[config.mk]
export PLATFORM = ihp-sg13g2
export DESIGN_NAME = estendedor_pulso
export DESIGN_NICKNAME = d
export VERILOG_FILES = /design/src/rtl/estendedor_pulso_pkg.sv /design/src/rtl/estendedor_canal.sv /design/src/rtl/estendedor_pulso.sv
export SDC_FILE = /design/constraint.sdc
export NUM_CORES = 1
export LEC_CHECK = 0
export BUFFER_PORTS_ARGS = -buffer_cell sg13g2_buf_1
export CORE_MARGIN = 30
export CORE_UTILIZATION = 30
export CTS_CLUSTER_SIZE = 6
export DETAILED_ROUTE_END_ITERATION = 8
export MAX_ROUTING_LAYER = Metal4
export PLACE_DENSITY_LB_ADDON = 0.3
export SLEW_MARGIN = 20
export SYNTH_ARGS = -nofsm -noshare
export SYNTH_HDL_FRONTEND = slang
export SYNTH_SLANG_ARGS = --single-unit
[constraint.sdc]
create_clock -name clk -period 1.16 [get_ports clk]
set_clock_uncertainty 0.05 [all_clocks]
set_input_delay 0.058 -clock clk [delete_from_list [all_inputs] [get_ports clk]]
set_output_delay 0.058 -clock clk [all_outputs]
set_load 0.01 [all_outputs]
[src/rtl/estendedor_pulso_pkg.sv]
// Shared definitions for the pulse stretcher: channel state encoding,
// counter width and the helper that turns a cycle count into a counter load.
package estendedor_pulso_pkg;

    localparam int LARGURA_CONT = 8;

    typedef logic [LARGURA_CONT-1:0] contador_t;

    typedef enum logic [1:0] {
        OCIOSO = 2'd0,
        ALTO   = 2'd1,
        ESPERA = 2'd2
    } estado_t;

    // A phase of N cycles counts N-1 down to 0; a zero-length phase loads 0
    // instead of wrapping to all-ones.
    function automatic contador_t carga(input int unsigned ciclos);
        if (ciclos == 0) begin
            return '0;
        end
        return contador_t'(ciclos - 1);
    endfunction

endpackage

[src/rtl/estendedor_canal.sv]
// One pulse-stretcher channel: OCIOSO/ALTO/ESPERA state machine plus an
// 8-bit down-counter. All outputs are decoded from registered state.
module estendedor_canal
    import estendedor_pulso_pkg::*;
#(
    parameter int LARGURA  = 4,
    parameter int N_ESPERA = 2
) (
    input  logic    clk,
    input  logic    rst,
    input  logic    entrada,
    input  logic    modo,
    output logic    saida,
    output logic    ocupado,
    output logic    fim,
    output estado_t estado
);

    localparam contador_t CARGA_ALTO   = carga(LARGURA);
    localparam contador_t CARGA_ESPERA = carga(N_ESPERA);

    estado_t   estado_q;
    estado_t   estado_d;
    contador_t cont_q;
    contador_t cont_d;
    logic      fim_q;
    logic      fim_d;

    always_ff @(posedge clk or posedge rst) begin
        if (rst) begin
            estado_q <= OCIOSO;
            cont_q   <= '0;
            fim_q    <= 1'b0;
        end else begin
            estado_q <= estado_d;
            cont_q   <= cont_d;
            fim_q    <= fim_d;
        end
    end

    always_comb begin
        estado_d = estado_q;
        cont_d   = cont_q;
        fim_d    = 1'b0;
        unique case (estado_q)
            OCIOSO: begin
                if (entrada) begin
                    estado_d = ALTO;
                    cont_d   = CARGA_ALTO;
                end
            end
            ALTO: begin
                // Retrigger wins over termination, even with the counter at 0.
                if (modo && entrada) begin
                    cont_d = CARGA_ALTO;
                end else if (cont_q != '0) begin
                    cont_d = cont_q - 1'b1;
                end else begin
                    fim_d = 1'b1;
                    if (N_ESPERA == 0) begin
                        estado_d = OCIOSO;
                        cont_d   = '0;
                    end else begin
                        estado_d = ESPERA;
                        cont_d   = CARGA_ESPERA;
                    end
                end
            end
            ESPERA: begin
                if (cont_q != '0) begin
                    cont_d = cont_q - 1'b1;
                end else begin
                    estado_d = OCIOSO;
                end
            end
            default: begin
                estado_d = OCIOSO;
                cont_d   = '0;
            end
        endcase
    end

    assign saida   = (estado_q == ALTO);
    assign ocupado = (estado_q != OCIOSO);
    assign fim     = fim_q;
    assign estado  = estado_q;

endmodule

[src/rtl/estendedor_pulso.sv]
// Multi-channel pulse stretcher: N_CANAIS independent channels sharing
// clock, reset and retrigger mode; per-channel state exposed on estado.
module estendedor_pulso
    import estendedor_pulso_pkg::estado_t;
#(
    parameter int N_CANAIS = 2,
    parameter int LARGURA  = 4,
    parameter int ESPERA   = 2
) (
    input  logic                clk,
    input  logic                rst,
    input  logic [N_CANAIS-1:0] entrada,
    input  logic                modo,
    output logic [N_CANAIS-1:0] saida,
    output logic [N_CANAIS-1:0] ocupado,
    output logic [N_CANAIS-1:0] fim,
    output estado_t [N_CANAIS-1:0] estado
);

    for (genvar i = 0; i < N_CANAIS; i++) begin : g_canal
        estendedor_canal #(
            .LARGURA  (LARGURA),
            .N_ESPERA (ESPERA)
        ) u_canal (
            .clk     (clk),
            .rst     (rst),
            .entrada (entrada[i]),
            .modo    (modo),
            .saida   (saida[i]),
            .ocupado (ocupado[i]),
            .fim     (fim[i]),
            .estado  (estado[i])
        );
    end

endmodule
Word level (Yosys, flattened, before mapping):

Cells that the tools add are included.

* memory bits (writable): 0
* output and inout port bits: 10
* latch bits: 0
* register bits: 22
* input port bits: 5
* bits in read-only memories: 0
* memories: 0
* word-level logic and storage cells: 60

* order comparisons: 0
* reductions and logical operators: 12
* add/subtract/negate cells: 2
* div/mod/pow operators: 0
* shift operators: 0
* bitwise operators: 0
* mux-type cells: 26
* equality and inequality tests: 14
* multipliers: 0

Operators with widths (number)
* $mux 8: 8
* $pmux 8 s3: 2
* $mux 2: 8
* $ne 2x2->1 const B: 8
* $reduce_bool 8->1: 2
* $sub 8x1->8 const B: 2
* $pmux 2 s3: 2
* $reduce_and 4->1: 2
* $mux 1: 6
* $eq 2x1->1 const B: 2
* $eq 2x2->1 const B: 2
* $logic_not 2->1: 2
* $ne 2x1->1 const B: 2
* $reduce_and 2->1: 2
* $reduce_bool 2->1: 2
* $logic_and 1x1->1: 2

Depth between registers and ports, before layout:

Gate-level depths: netlist (run 1).

* word-level depth: 4
* depth in mapped cells: 6

Modules after synthesis:

Synthesis (run 1) repeated with hierarchy kept, for this count alone.

* cell total of the unflattened synthesis: 154
* area total of the unflattened synthesis: 2423.7 um^2

By module, submodules not included
* estendedor_canal: seq. area each 538.9 um^2, instances 2, cells an instance 77, area an instance 1211.9 um^2

Least setup slack after synthesis (run 1):

No wires, ideal clock.

* kind: reg2reg
* start: register g_canal[0].u_canal.cont_q[2]
* end: register g_canal[0].u_canal.cont_q[2]
* buffers on the path: 2
* setup slack: -0.045 ns
* data required time: 0.992 ns
* cell stages (with the launch flop): 7
* setup time: 0.118 ns
* data arrival time: 1.038 ns
* period minus slack after synthesis: 1.205 ns
* path through: dfrbpq_1 or4_1 buf_4 or3_1 buf_4 o21ai_1 a21o_1

* longest elaborated chain between the ends: 4
* elaborated cells between the ends (all ways): 8

RTL lines
* from (decl): RTL line estendedor_canal.sv:24 `contador_t cont_q;`
* from (signal assigned): RTL line estendedor_canal.sv:36 `cont_q <= cont_d;`
* $sub 8x1->8 or $reduce_bool 8->1 (tied branches)
* $mux 8: RTL line estendedor_canal.sv:56 `end else if (cont_q != '0) begin`
* $mux 8: RTL line estendedor_canal.sv:54 `if (modo && entrada) begin`
* $pmux 8 s3: RTL line estendedor_canal.sv:45 `unique case (estado_q)`

Several ways; a longest one is shown, not always the timed one. The select of a mux whose other input is x is not followed.
A chain may end at the register's enable or synchronous reset.

Worst setup path after layout (run 1):

* start: register g_canal[0].u_canal.cont_q[5]
* end: register g_canal[0].u_canal.cont_q[3]

* longest elaborated chain between the ends: 4
* elaborated cells between the ends (all ways): 6

RTL lines (RTL line)
* $reduce_bool 8->1 *: estendedor_canal.sv:56, estendedor_canal.sv:70
* $mux 8: estendedor_canal.sv:56
* $mux 8: estendedor_canal.sv:54
* $pmux 8 s3: estendedor_canal.sv:45

Every way passes the cells marked *; elsewhere a longest branch is shown, timed or not.

==> out/metrics.yaml, run 1 <==
synth-seq-area-share: 0.451
route.detailed.drc: 0
critical-path-max-stage-delay_ns: 0.25
finalHoldViolCount: 0
slew_viol_final: 0
finalPower_mw: 3.17
setup.worst_path.start_class: "flip-flop"
post-route-min-period_ns: 1.11
wl_mm: 4.51
viasPerCell: 6.57
syn2layout_area_growth_pct: 10.0
layout_commonest_cell: "buf_1"
cts_root_buffer: "buf_4"
antenna_found_initial: 0
hp-class: "input port to flip-flop"
wl_metal2_mm: 2.45
cts_tree: "built"
power_density_nw_per_um2: 1200
cts_max_level: 2
critPathRequiredTime_ns: 1.18
die_h_um: 149
dieArea_um2: 22300
worstMarginPinSlew_ns: 0.283
grt_pass1_vias: 1225
ys_types: 23
clk_latency_ns: 0.19
worstHoldPathCells: 3
max-vdd-ir-drop_mv: 7.91
syn_nets: 165
dp_cells: 178
relSlewSlack: 0.887
crit_path_end_kind: "flip-flop"
firstDrtPassIters: 4
max_freq_mhz: 900
cts_hold_buf: 0
grt_start_max_net_pins: 9
track_usage: 0.0393
fanout_violations: 0
tap-cell-count: 0
avgSynthCellArea_um2: 14.9
postSynthRegisterBits: 22
layout_common_cells: "30 x buf_1, 19 x dfrbpq_1, 18 x o21ai_1"
fin_cells: 187
core.rowCount: 23
synth_cells: 160
dp_hpwl_mm: 3.49
wl_per_cell_um: 24.1
cp_cell_sequence: "or4_1 -> or3_1 -> o21ai_1 -> buf_2 -> a21o_1"
drive_above_1_share: 0.0695
cts.sinks: 22
ys_warn_count: 1
drtIter0Drc: 105
antenna_left: 0
worstSetupPathType: "flip-flop to flip-flop"
status: "completed"
final_nets: 192
dr_wl_metal3_mm: 2.00
max-cap-violations: 0
overflow: 0
die_x_um: 149
fin_util: 0.341
setup_violations: 0
netlist_area_um2: 2390
rsz0062_at_grt: "true"
worstPathArrival_ns: 1.13
routed-via-count: 1228
reg2regPathDepth: 5
diodes: 0
coreArea_um2: 7720
place_congestion: 0.599
initial_core_util: 0.310
path_clk_slew_ns: 0.05
io-pin-count: 15
wl_metal4_um: 63
grt_first_pass_wirelength_mm: 7.28
cts_buffers: 5
portBuffers: 14
critPathMaxFanout: 6
cp_slowest_cell: "or4_1"
finalCritPeriodShare: 0.958
clockBufferDepth: 2
p_leak_nw: 327
through the flow:
step	hold slack [ns]	area [µm²]	setup slack [ns]	setup TNS, ns
6_report	0.0663	2630	0.0492	0
5_1_grt	0.0800	2630	-0.00972	-0.00972
4_1_cts	0.0547	2600	0.0113	0
3_5_place_dp	0.209	2510	-0.0118	-0.0118
3_3_place_gp	0.207	2510	0.0257	0
2_1_floorplan	0.122	2390	-0.0206	-0.103
cell usage after synthesis:
master    instances  share of area
inv_1             8          0.018
buf_4             2          0.012
nor4_1            2         0.0091
a21oi_1           8          0.030
o21ai_1          18          0.068
nor2_1           10          0.030
nand2b_1          9          0.034
a22oi_1           5          0.023
or4_1             2          0.012
a21o_1            9          0.048
and2_1            1         0.0038
nand3_1           3          0.011
nor2b_1           1         0.0038
nand3b_1          2          0.011
nor3_1            5          0.019
nand2_1          13          0.039
or3_1             6          0.032
dfrbpq_1         22           0.45
a221oi_1          8          0.049
nand4_1           1         0.0046
xor2_1            2          0.012
buf_1            11          0.033
or2_1            12          0.046
repair_timing:
| action | in CTS | in global routing |
|---|---|---|
| endpoints found under the setup margin | 5 | 11 |
| setup buffers | 0 | 2 |
| hold endpoints to repair | 0 | 0 |
| pin swaps | 0 | 3 |
| gates resized for setup | 1 | 4 |
registers in the layout (all words and copies together) (netlist names):
| register | count |
|---|---|
| g_canal.u_canal.cont_q | 16 |
| g_canal.u_canal.estado | 4 |
| g_canal.u_canal.fim | 2 |
worst paths after layout:
path                       slack (ns)                          from                           end
setup / recovery                 0.05  g_canal[0].u_canal.cont_q[5]  g_canal[0].u_canal.cont_q[3]
hold / removal                   0.07                    entrada[0]  g_canal[0].u_canal.estado[0]
setup reg to reg                 0.05  g_canal[0].u_canal.cont_q[5]  g_canal[0].u_canal.cont_q[3]
hold reg to reg                  0.22  g_canal[1].u_canal.cont_q[7]  g_canal[1].u_canal.cont_q[7]
max in group asynchronous        0.67                           rst  g_canal[0].u_canal.cont_q[4]
min in group asynchronous        0.19                           rst  g_canal[1].u_canal.cont_q[4]
per-layer routing:
layer,share of wire,GRT usage,up-vias
Metal3,0.44,0.0429,18
Metal5,0,-,-
Metal1,-,-,631
Metal2,0.54,0.0740,579
Metal4,0.014,0,0
cell families (layout without fill, tap and decap cells):
group	Yosys count	in the layout	share of synthesized area
DFF	22	22	0.451
and+or+nand+nor	67	67	0.256
AOI/OAI and AO/OA	48	48	0.218
xor gates and xnor gates	2	2	0.0121
buffers and inverters	21	48	0.0637
report_power, final:
part / switching (mW) / total [mW] / internal [mW]
Sequential: 0.164 / 1.58 / 1.42
Combinational: 0.700 / 1.24 / 0.540
Clock: 0.178 / 0.343 / 0.164
critical path, delay by kind of cell (launching register included):
family / cells / cell delay [ns]
flip-flops: 1 / 0.19
buffers and inverters: 1 / 0.14
AND/OR/NAND/NOR: 2 / 0.41
AO/OA/AOI/OAI: 2 / 0.21
layout make-up:
cell class / instances / area (µm²)
fillers: 514 / 5090
multi-input cells: 117 / 1180
flip-flops and latches: 22 / 1080
repair buffers: 33 / 245
clock buffers: 5 / 72.6
inverters: 8 / 43.5
clock inverters: 2 / 10.9
Power figures use the tool's default switching activity.
==> run 2: changes to the inputs <==
--- a/config.mk
+++ b/config.mk
@@ -7,12 +7,14 @@
 export LEC_CHECK = 0
 export BUFFER_PORTS_ARGS = -buffer_cell sg13g2_buf_1
 export CORE_MARGIN = 30
-export CORE_UTILIZATION = 30
+export CORE_UTILIZATION = 35
 export CTS_CLUSTER_SIZE = 6
 export DETAILED_ROUTE_END_ITERATION = 8
 export MAX_ROUTING_LAYER = Metal4
 export PLACE_DENSITY_LB_ADDON = 0.3
+export SETUP_SLACK_MARGIN = 0.2
 export SLEW_MARGIN = 20
 export SYNTH_ARGS = -nofsm -noshare
 export SYNTH_HDL_FRONTEND = slang
+export SYNTH_HIERARCHICAL = 1
 export SYNTH_SLANG_ARGS = --single-unit
==> run 2 against run 1 <==
  * Final area rose by 9.5%
  * Cell count rose by 13%
  * Worst setup slack improved by 0.14 ns
  * Core utilization rose by 9.9 points
  * Wire length rose by 4.5%
  * Count of clock-buffer cells in the layout did not move
  * Via count rose by 5.2%
  * Synthesized area rose by 1.4%
  * Highest routed layer unchanged
==> out/metrics.yaml, run 2 <==
clk_latency_ns: 0.19  # about the same
cp_slowest_cell: "dfrbpq_2"  # was or4_1
num-fill-cells: 415  # was 514
path_clk_slew_ns: 0.05  # about the same
layout_commonest_cell: "buf_1"  # unchanged
syn2layout_area_growth_pct: 18.9  # was 10.0%
min_from: "entrada[0]"  # unchanged
post-route-min-period_ns: 0.973  # was 1.11 ns
critPathLaunch: "g_canal[1].u_canal/cont_q[1]"  # was g_canal[0].u_canal.cont_q[5]
cts_hold_buf: 0  # unchanged
cts_tree: "built"  # unchanged
grt_first_pass_wirelength_mm: 7.12  # was 7.28 mm
dieArea_um2: 20500  # was 22,300 µm²
place_area_um2: 2480  # was 2510 µm²
cts_max_level: 2  # unchanged
place_congestion: 0.582  # was 0.599
hp-class: "input port to flip-flop"  # unchanged
finalHoldViolCount: 0  # unchanged
die_h_um: 143  # was 149 µm
cts_buffers: 5  # unchanged
grt_start_max_net_pins: 9  # unchanged
wl_mm: 4.72  # was 4.51 mm
portBuffers: 14  # unchanged
critPathMaxFanout: 6  # unchanged
dp_cells: 176  # was 178
p_leak_nw: 240  # was 327 nW
dr_wl_metal3_mm: 2.07  # was 2.00 mm
avgSynthCellArea_um2: 15.7  # was 14.9 µm²
max-vdd-ir-drop_mv: 5.10  # was 7.91 mV
yosys.area.top_type: "dfrbpq_1"  # unchanged
crit_path_end_kind: "flip-flop"  # unchanged
wl_metal4_um: 149  # was 63 µm
cts_root_buffer: "buf_4"  # unchanged
top_register: "g_canal.u_canal/cont_q"  # was g_canal.u_canal.cont_q
routed-via-count: 1292  # was 1,228
worstHoldPathCells: 3  # unchanged
reg2regPathDepth: 5  # unchanged
fin_cells: 212  # was 187
postSynthRegisterBits: 22  # unchanged
initial_core_util: 0.370  # was 0.310
seq_area_um2: 1100  # was 1080 µm²
cp_cell_sequence: "nor4_2 -> buf_2 -> nand2_2 -> buf_1 -> a21o_1"  # was or4_1 -> or3_1 -> o21ai_1 -> buf_2 -> a21o_1
setup.worst_path.start_class: "flip-flop"  # unchanged
drive_above_1_share: 0.203  # was 0.0695
max_freq_mhz: 1030  # was 900 MHz
wl_metal2_mm: 2.49  # was 2.45 mm
rrSetupSlack_ns: 0.19  # was 0.05 ns
min_to: "g_canal[0].u_canal/estado[0]"  # was g_canal[0].u_canal.estado[0]
core.rowCount: 21  # was 23
die_x_um: 143  # was 149 µm
finalCritPeriodShare: 0.839  # was 0.958
layout_common_cells: "50 x buf_1, 20 x inv_1, 20 x o21ai_1"  # was 30 x buf_1, 19 x dfrbpq_1, 18 x o21ai_1
synthTopCellsByArea: "dfrbpq_1 44%, o21ai_1 7.5%, a21oi_1 6.0%"  # was dfrbpq_1 45%, o21ai_1 6.8%, a221oi_1 4.9%
synth_cells: 154  # was 160
coreArea_um2: 6550  # was 7720 µm²
slew_viol_final: 0  # unchanged
worstPathArrival_ns: 1.01  # was 1.13 ns
ys_warn_count: 5  # was 1
overflow: 0  # unchanged
antenna_left: 0  # unchanged
viasPerCell: 6.09  # was 6.57
clockBufferDepth: 2  # unchanged
max-cap-violations: 0  # unchanged
drtIter0Drc: 94  # was 105
ys_types: 24  # was 23
wl_per_cell_um: 22.2  # was 24.1 µm
firstDrtPassIters: 4  # unchanged
track_usage: 0.0425  # was 0.0393
fin_tns_setup_ns: 0  # unchanged
critPathRequiredTime_ns: 1.19  # was 1.18 ns
multi_input_area_um2: 1180  # unchanged
largest_register_ffs: 16  # unchanged
rsz0062_at_grt: "true"  # unchanged
final_nets: 217  # was 192
relSlewSlack: 0.920  # was 0.887
synth-main-ff-cell: "dfrbpq_1"  # unchanged
worstSetupPathType: "flip-flop to flip-flop"  # unchanged
fanout_violations: 0  # unchanged
synth.top_cells.by_count: "22 x dfrbpq_1, 20 x o21ai_1, 18 x inv_1"  # was 22 x dfrbpq_1, 18 x o21ai_1, 13 x nand2_1
final_area_um2: 2880  # was 2630 µm²
setup_violations: 0  # unchanged
synth-seq-area-share: 0.445  # was 0.451
synth_most_common_cell: "dfrbpq_1"  # unchanged
tap-cell-count: 0  # unchanged
diodes: 0  # unchanged
cts.sinks: 22  # unchanged
critical-path-max-stage-delay_ns: 0.20  # was 0.25 ns
netlist_area_um2: 2420  # was 2390 µm²
syn_nets: 159  # was 165
dp_hpwl_mm: 3.36  # was 3.49 mm
io-pin-count: 15  # unchanged
antenna_found_initial: 0  # unchanged
r2r-end: "g_canal[1].u_canal/estado[1]"  # was g_canal[0].u_canal.cont_q[3]
status: "completed"  # unchanged
route.detailed.drc: 0  # unchanged
power_density_nw_per_um2: 1070  # was 1200 nW/µm²
r2r-start: "g_canal[1].u_canal/cont_q[1]"  # was g_canal[0].u_canal.cont_q[5]
worstMarginPinSlew_ns: 0.200  # was 0.283 ns
post-synth-top-area-fraction: 0.445  # was 0.451
grt_pass1_vias: 1194  # was 1,225
run 2: cell types whose count changed after synthesis, sizes merged, moves of 4 or more:
cell / before / now
inv: 8 / 18
a21oi: 8 / 16
nor2b: 1 / 6
nand2: 13 / 6
nand3: 3 / 8
or2: 12 / 6
nand2b: 9 / 0
a221oi: 8 / 0
nor4: 2 / 6
buf: 13 / 4
or3: 6 / 0
run 2: layout make-up:
cell class | instances | area share
Multi-Input combinational cell | 110 | 0.408
Timing Repair Buffer | 55 | 0.147
Inverter | 18 | 0.0340
Sequential cell | 22 | 0.382
Clock buffer | 5 | 0.0252
Clock inverter | 2 | 0.00378
run 2: report_power, final:
group	switching (mW)	total, mW	internal [mW]
Combinational	0.659	1.22	0.559
Clock	0.170	0.335	0.164
Sequential	0.155	1.53	1.37
run 2: worst max path at each step:
stage / to / slack, ns / cells past startpoint
2_1_floorplan: g_canal[0].u_canal/cont_q[5] / 0.19 / 5
3_3_place_gp: g_canal[0].u_canal/cont_q[6] / 0.13 / 4
3_5_place_dp: g_canal[0].u_canal/cont_q[6] / 0.11 / 4
4_1_cts: g_canal[0].u_canal/cont_q[6] / 0.19 / 4
5_1_grt: g_canal[1].u_canal/estado[1] / 0.11 / 5
6_report: g_canal[1].u_canal/estado[1] / 0.19 / 5
run 2: per-layer routing:
metal   vias to the layer above  share of wire  track usage
Metal5                        -              0            -
Metal2                      575           0.53       0.0740
Metal4                        0          0.032      0.00135
Metal1                      680              -            -
Metal3                       37           0.44       0.0499
run 2: cell families after synthesis:
family,count (synthesis),synth area share
DFF,22,0.445
and+or+nand+nor,54,0.222
xor gates and xnor gates,2,0.0120
AOI/OAI and AO/OA,54,0.224
buffers and inverters,22,0.0973
run 2: stage by stage:
stage	util	setup WS (ns)	hold WS (ns)	total power, mW
global route	0.440	0.115	0.0729	3.27
CTS	0.411	0.190	0.0638	2.93
global placement	0.379	0.126	0.228	2.47
finish	0.440	0.187	0.0761	3.08
floorplan	-	0.194	0.114	2.32
detailed placement	0.379	0.113	0.232	2.49
run 2: critical path, delay by kind of cell, from the launching register on:
family	cells	cell delay, ns
buf+inv	2	0.23
compound gates	1	0.11
simple gates	2	0.28
flops	1	0.20
run 2: repair_timing:
action / CTS / global route
endpoints found under the setup margin: 17 / 19
setup buffers: 8 / 21
pin swaps: 5 / 17
gates resized for setup: 7 / 14
==> run 3: changes to the inputs <==
--- a/config.mk
+++ b/config.mk
@@ -5,6 +5,7 @@
 export SDC_FILE = /design/constraint.sdc
 export NUM_CORES = 1
 export LEC_CHECK = 0
+export ABC_AREA = 1
 export BUFFER_PORTS_ARGS = -buffer_cell sg13g2_buf_1
 export CORE_MARGIN = 30
 export CORE_UTILIZATION = 35
==> constraint.sdc (replaced) <==
create_clock -name clk -period 0.85 [get_ports clk]
set_clock_uncertainty 0.05 [all_clocks]
set_input_delay 0.0425 -clock clk [delete_from_list [all_inputs] [get_ports clk]]
set_output_delay 0.0425 -clock clk [all_outputs]
set_load 0.01 [all_outputs]
==> run 3 against run 2 <==
  * Largest power group is now combinational logic
  * Worst setup slack got worse by 0.50 ns
  * Core utilization rose by 6.9 points
  * Fmax fell by 16%
  * Count of clock-buffer cells in the layout rose by 1
  * Highest routed layer unchanged
  * Sequential power rose by 40%
  * Synthesized area fell by 5.2%
  * The run now ends with negative setup slack unresolved
==> out/metrics.yaml, run 3 <==
fanout_violations: 0  # unchanged
worstSetupPathType: "flip-flop to flip-flop"  # unchanged
setup.worst_path.start_class: "flip-flop"  # unchanged
max-vdd-ir-drop_mv: 25.2  # was 5.10 mV
critPathMaxFanout: 7  # was 6
dieArea_um2: 19900  # was 20,500 µm²
rsz0062_at_grt: "true"  # unchanged
routed.top_layer: "Metal4"  # unchanged
critPathLaunch: "g_canal[0].u_canal/cont_q[1]"  # was g_canal[1].u_canal/cont_q[1]
synthTopCellsByArea: "dfrbpq_1 47%, nand2_1 14%, inv_1 5.2%"  # was dfrbpq_1 44%, o21ai_1 7.5%, a21oi_1 6.0%
layout_setup_ws_ns: -0.312  # was 0.187 ns
grt_first_pass_wirelength_mm: 6.88  # was 7.12 mm
largest_register_ffs: 16  # unchanged
core.rowCount: 21  # unchanged
critPathRequiredTime_ns: 0.88  # was 1.19 ns
wl_metal4_um: 129  # was 149 µm
finalHoldViolCount: 0  # unchanged
layout_common_cells: "53 x buf_1, 27 x nand2_1, 21 x nand2_2"  # was 50 x buf_1, 20 x inv_1, 20 x o21ai_1
synth-main-ff-cell: "dfrbpq_1"  # unchanged
cts_tree: "built"  # unchanged
num-fill-cells: 386  # was 415
final_area_um2: 3250  # was 2880 µm²
clockBufferDepth: 2  # unchanged
cts_buffers: 5  # unchanged
top_register: "g_canal.u_canal/cont_q"  # unchanged
cts.sinks: 22  # unchanged
dp_hpwl_mm: 3.07  # was 3.36 mm
drtIter0Drc: 42  # was 94
post-route-min-period_ns: 1.16  # was 0.973 ns
hp-class: "input port to flip-flop"  # unchanged
p_clk_frac: 0.085  # was 0.109
antenna_found_initial: 0  # unchanged
netlist_area_um2: 2300  # was 2420 µm²
finalCritPeriodShare: 1.37  # was 0.839
portBuffers: 14  # unchanged
wl_per_cell_um: 18.7  # was 22.2 µm
antenna_left: 0  # unchanged
grt_pass1_vias: 1192  # was 1,194
syn2layout_area_growth_pct: 41.6  # was 18.9%
place_congestion: 0.553  # was 0.582
clk_latency_ns: 0.19  # about the same
coreArea_um2: 6400  # was 6550 µm²
firstDrtPassIters: 4  # unchanged
synth-seq-area-share: 0.469  # was 0.445
worstMarginPinSlew_ns: 0.174  # was 0.200 ns
failed_checks: "negative setup slack"
ys_warn_count: 5  # unchanged
worstPathArrival_ns: 1.20  # was 1.01 ns
endpoint: "g_canal[0].u_canal/cont_q[3]"  # was g_canal[1].u_canal/estado[1]
relSlewSlack: 0.931  # was 0.920
setup_violations: 23  # was 0
place_area_um2: 2710  # was 2480 µm²
synth_cells: 166  # was 154
route.detailed.drc: 0  # unchanged
post-synth-top-area-fraction: 0.469  # was 0.445
tap-cell-count: 0  # unchanged
synth.top_cells.by_count: "44 x nand2_1, 22 x dfrbpq_1, 22 x inv_1"  # was 22 x dfrbpq_1, 20 x o21ai_1, 18 x inv_1
diodes: 0  # unchanged
min_from: "entrada[0]"  # unchanged
io-pin-count: 15  # unchanged
rrSetupSlack_ns: -0.31  # was 0.19 ns
layout_commonest_cell: "buf_1"  # unchanged
max-cap-violations: 0  # unchanged
cts_root_buffer: "buf_4"  # unchanged
ys_types: 18  # was 24
wl_mm: 4.57  # was 4.72 mm
avgSynthCellArea_um2: 13.8  # was 15.7 µm²
overflow: 0  # unchanged
wl_metal2_mm: 3.04  # was 2.49 mm
routed-via-count: 1188  # was 1,292
final_nets: 249  # was 217
dr_wl_metal3_mm: 1.41  # was 2.07 mm
postSynthRegisterBits: 22  # unchanged
path_clk_slew_ns: 0.05  # about the same
die_x_um: 141  # was 143 µm
grt_start_max_net_pins: 8  # was 9
power_switching_share: 0.326  # was 0.319
r2r-end: "g_canal[0].u_canal/cont_q[3]"  # was g_canal[1].u_canal/estado[1]
comb_power_share: 0.539  # was 0.395
max_freq_mhz: 861  # was 1030 MHz
multi_input_area_um2: 1190  # was 1180 µm²
p_int_mw: 3.84  # was 2.10 mW
syn_nets: 171  # was 159
initial_core_util: 0.359  # was 0.370
whs_ns: 0.0205  # was 0.0761 ns
p_leak_nw: 216  # was 240 nW
r2r-start: "g_canal[0].u_canal/cont_q[1]"  # was g_canal[1].u_canal/cont_q[1]
synth_most_common_cell: "nand2_1"  # was dfrbpq_1
seq_area_um2: 1090  # was 1100 µm²
cts_max_level: 2  # unchanged
yosys.area.top_type: "dfrbpq_1"  # unchanged
drive_above_1_share: 0.359  # was 0.203
status: "finished with violations"  # was completed
power_density_nw_per_um2: 1750  # was 1070 nW/µm²
p_sw_mw: 1.86  # was 0.984 mW
pwr-share-seq: 0.376  # was 0.496
track_usage: 0.0430  # was 0.0425
slew_viol_final: 0  # unchanged
die_h_um: 141  # was 143 µm
viasPerCell: 4.85  # was 6.09
crit_path_end_kind: "flip-flop"  # unchanged
reg2regPathDepth: 10  # was 5
run 3: cell count changes after synthesis, moves of 8 or more:
cell | previous run | this run
nor2b_1 | 2 | 10
nand2_1 | 6 | 44
o21ai_1 | 20 | 0
a22oi_1 | 8 | 0
run 3: cell families (layout without fill, tap and decap cells):
| family | after synthesis | count (layout) | share of synthesized area |
|---|---|---|---|
| XOR/XNOR | 10 | 10 | 0.0632 |
| AO/OA/AOI/OAI | 14 | 14 | 0.0585 |
| buffers and inverters | 26 | 105 | 0.0679 |
| AND/OR/NAND/NOR | 94 | 94 | 0.341 |
| flip-flops | 22 | 22 | 0.469 |
run 3: critical path: stages (launching register included):
cell and delay (ns):
dfrbpq_2 0.19, nor2_2 0.07, nand4_1 0.11, buf_2 0.11, nor3_2 0.14, nand2_2 0.08
nor2_2 0.06, nor2_2 0.08, inv_4 0.07, nand2_2 0.06, nand2_2 0.03
run 3: layout make-up:
| cell class | count | area share |
|---|---|---|
| repair buffers | 71 | 0.218 |
| clock buffers | 6 | 0.0245 |
| clock inverters | 2 | 0.00335 |
| multi-input cells | 118 | 0.365 |
| inverters | 26 | 0.0524 |
| flip-flops and latches | 22 | 0.336 |
run 3: per-stage QoR:
stage | std cells | setup TNS, ns | util | power, mW | setup slack [ns]
global route | 245 | -7.76 | 0.508 | 6.07 | -0.410
finish | 245 | -6.10 | 0.508 | 5.70 | -0.312
CTS | 231 | -4.63 | 0.477 | 5.32 | -0.244
floorplan | 166 | -4.24 | - | 3.50 | -0.242
global placement | 217 | -3.81 | 0.424 | 4.23 | -0.227
detailed placement | 217 | -4.15 | 0.424 | 4.22 | -0.240
run 3: per-layer routing:
layer / global-route usage / vias up
Metal1: - / 683
Metal2: 0.0889 / 489
Metal3: 0.0407 / 16
Metal4: 0 / 0
Metal5: - / -
run 3: power by group through the flow:
stage / clock network (mW) / logic [mW] / registers, mW
after floorplan: 0 / 1.33 / 2.17
after global placement: 0 / 2.11 / 2.12
after detailed placement: 0 / 2.10 / 2.13
after CTS: 0.495 / 2.69 / 2.13
after global routing: 0.538 / 3.35 / 2.17
final: 0.485 / 3.07 / 2.14
run 3: worst min path at each step:
stage | end | cells past startpoint
floorplan | g_canal[0].u_canal/estado[0] | 2
global placement | g_canal[1].u_canal/estado[0] | 3
detailed placement | g_canal[1].u_canal/estado[0] | 3
CTS | g_canal[1].u_canal/estado[0] | 3
global route | g_canal[0].u_canal/estado[0] | 3
finish | g_canal[0].u_canal/estado[0] | 3
run 3: what timing repair did:
item,4_1_cts,5_1_grt
setup buffers,6,14
pin swaps,10,13
setup endpoints to repair,28,28
hold buffers,0,0
resized for setup,49,18
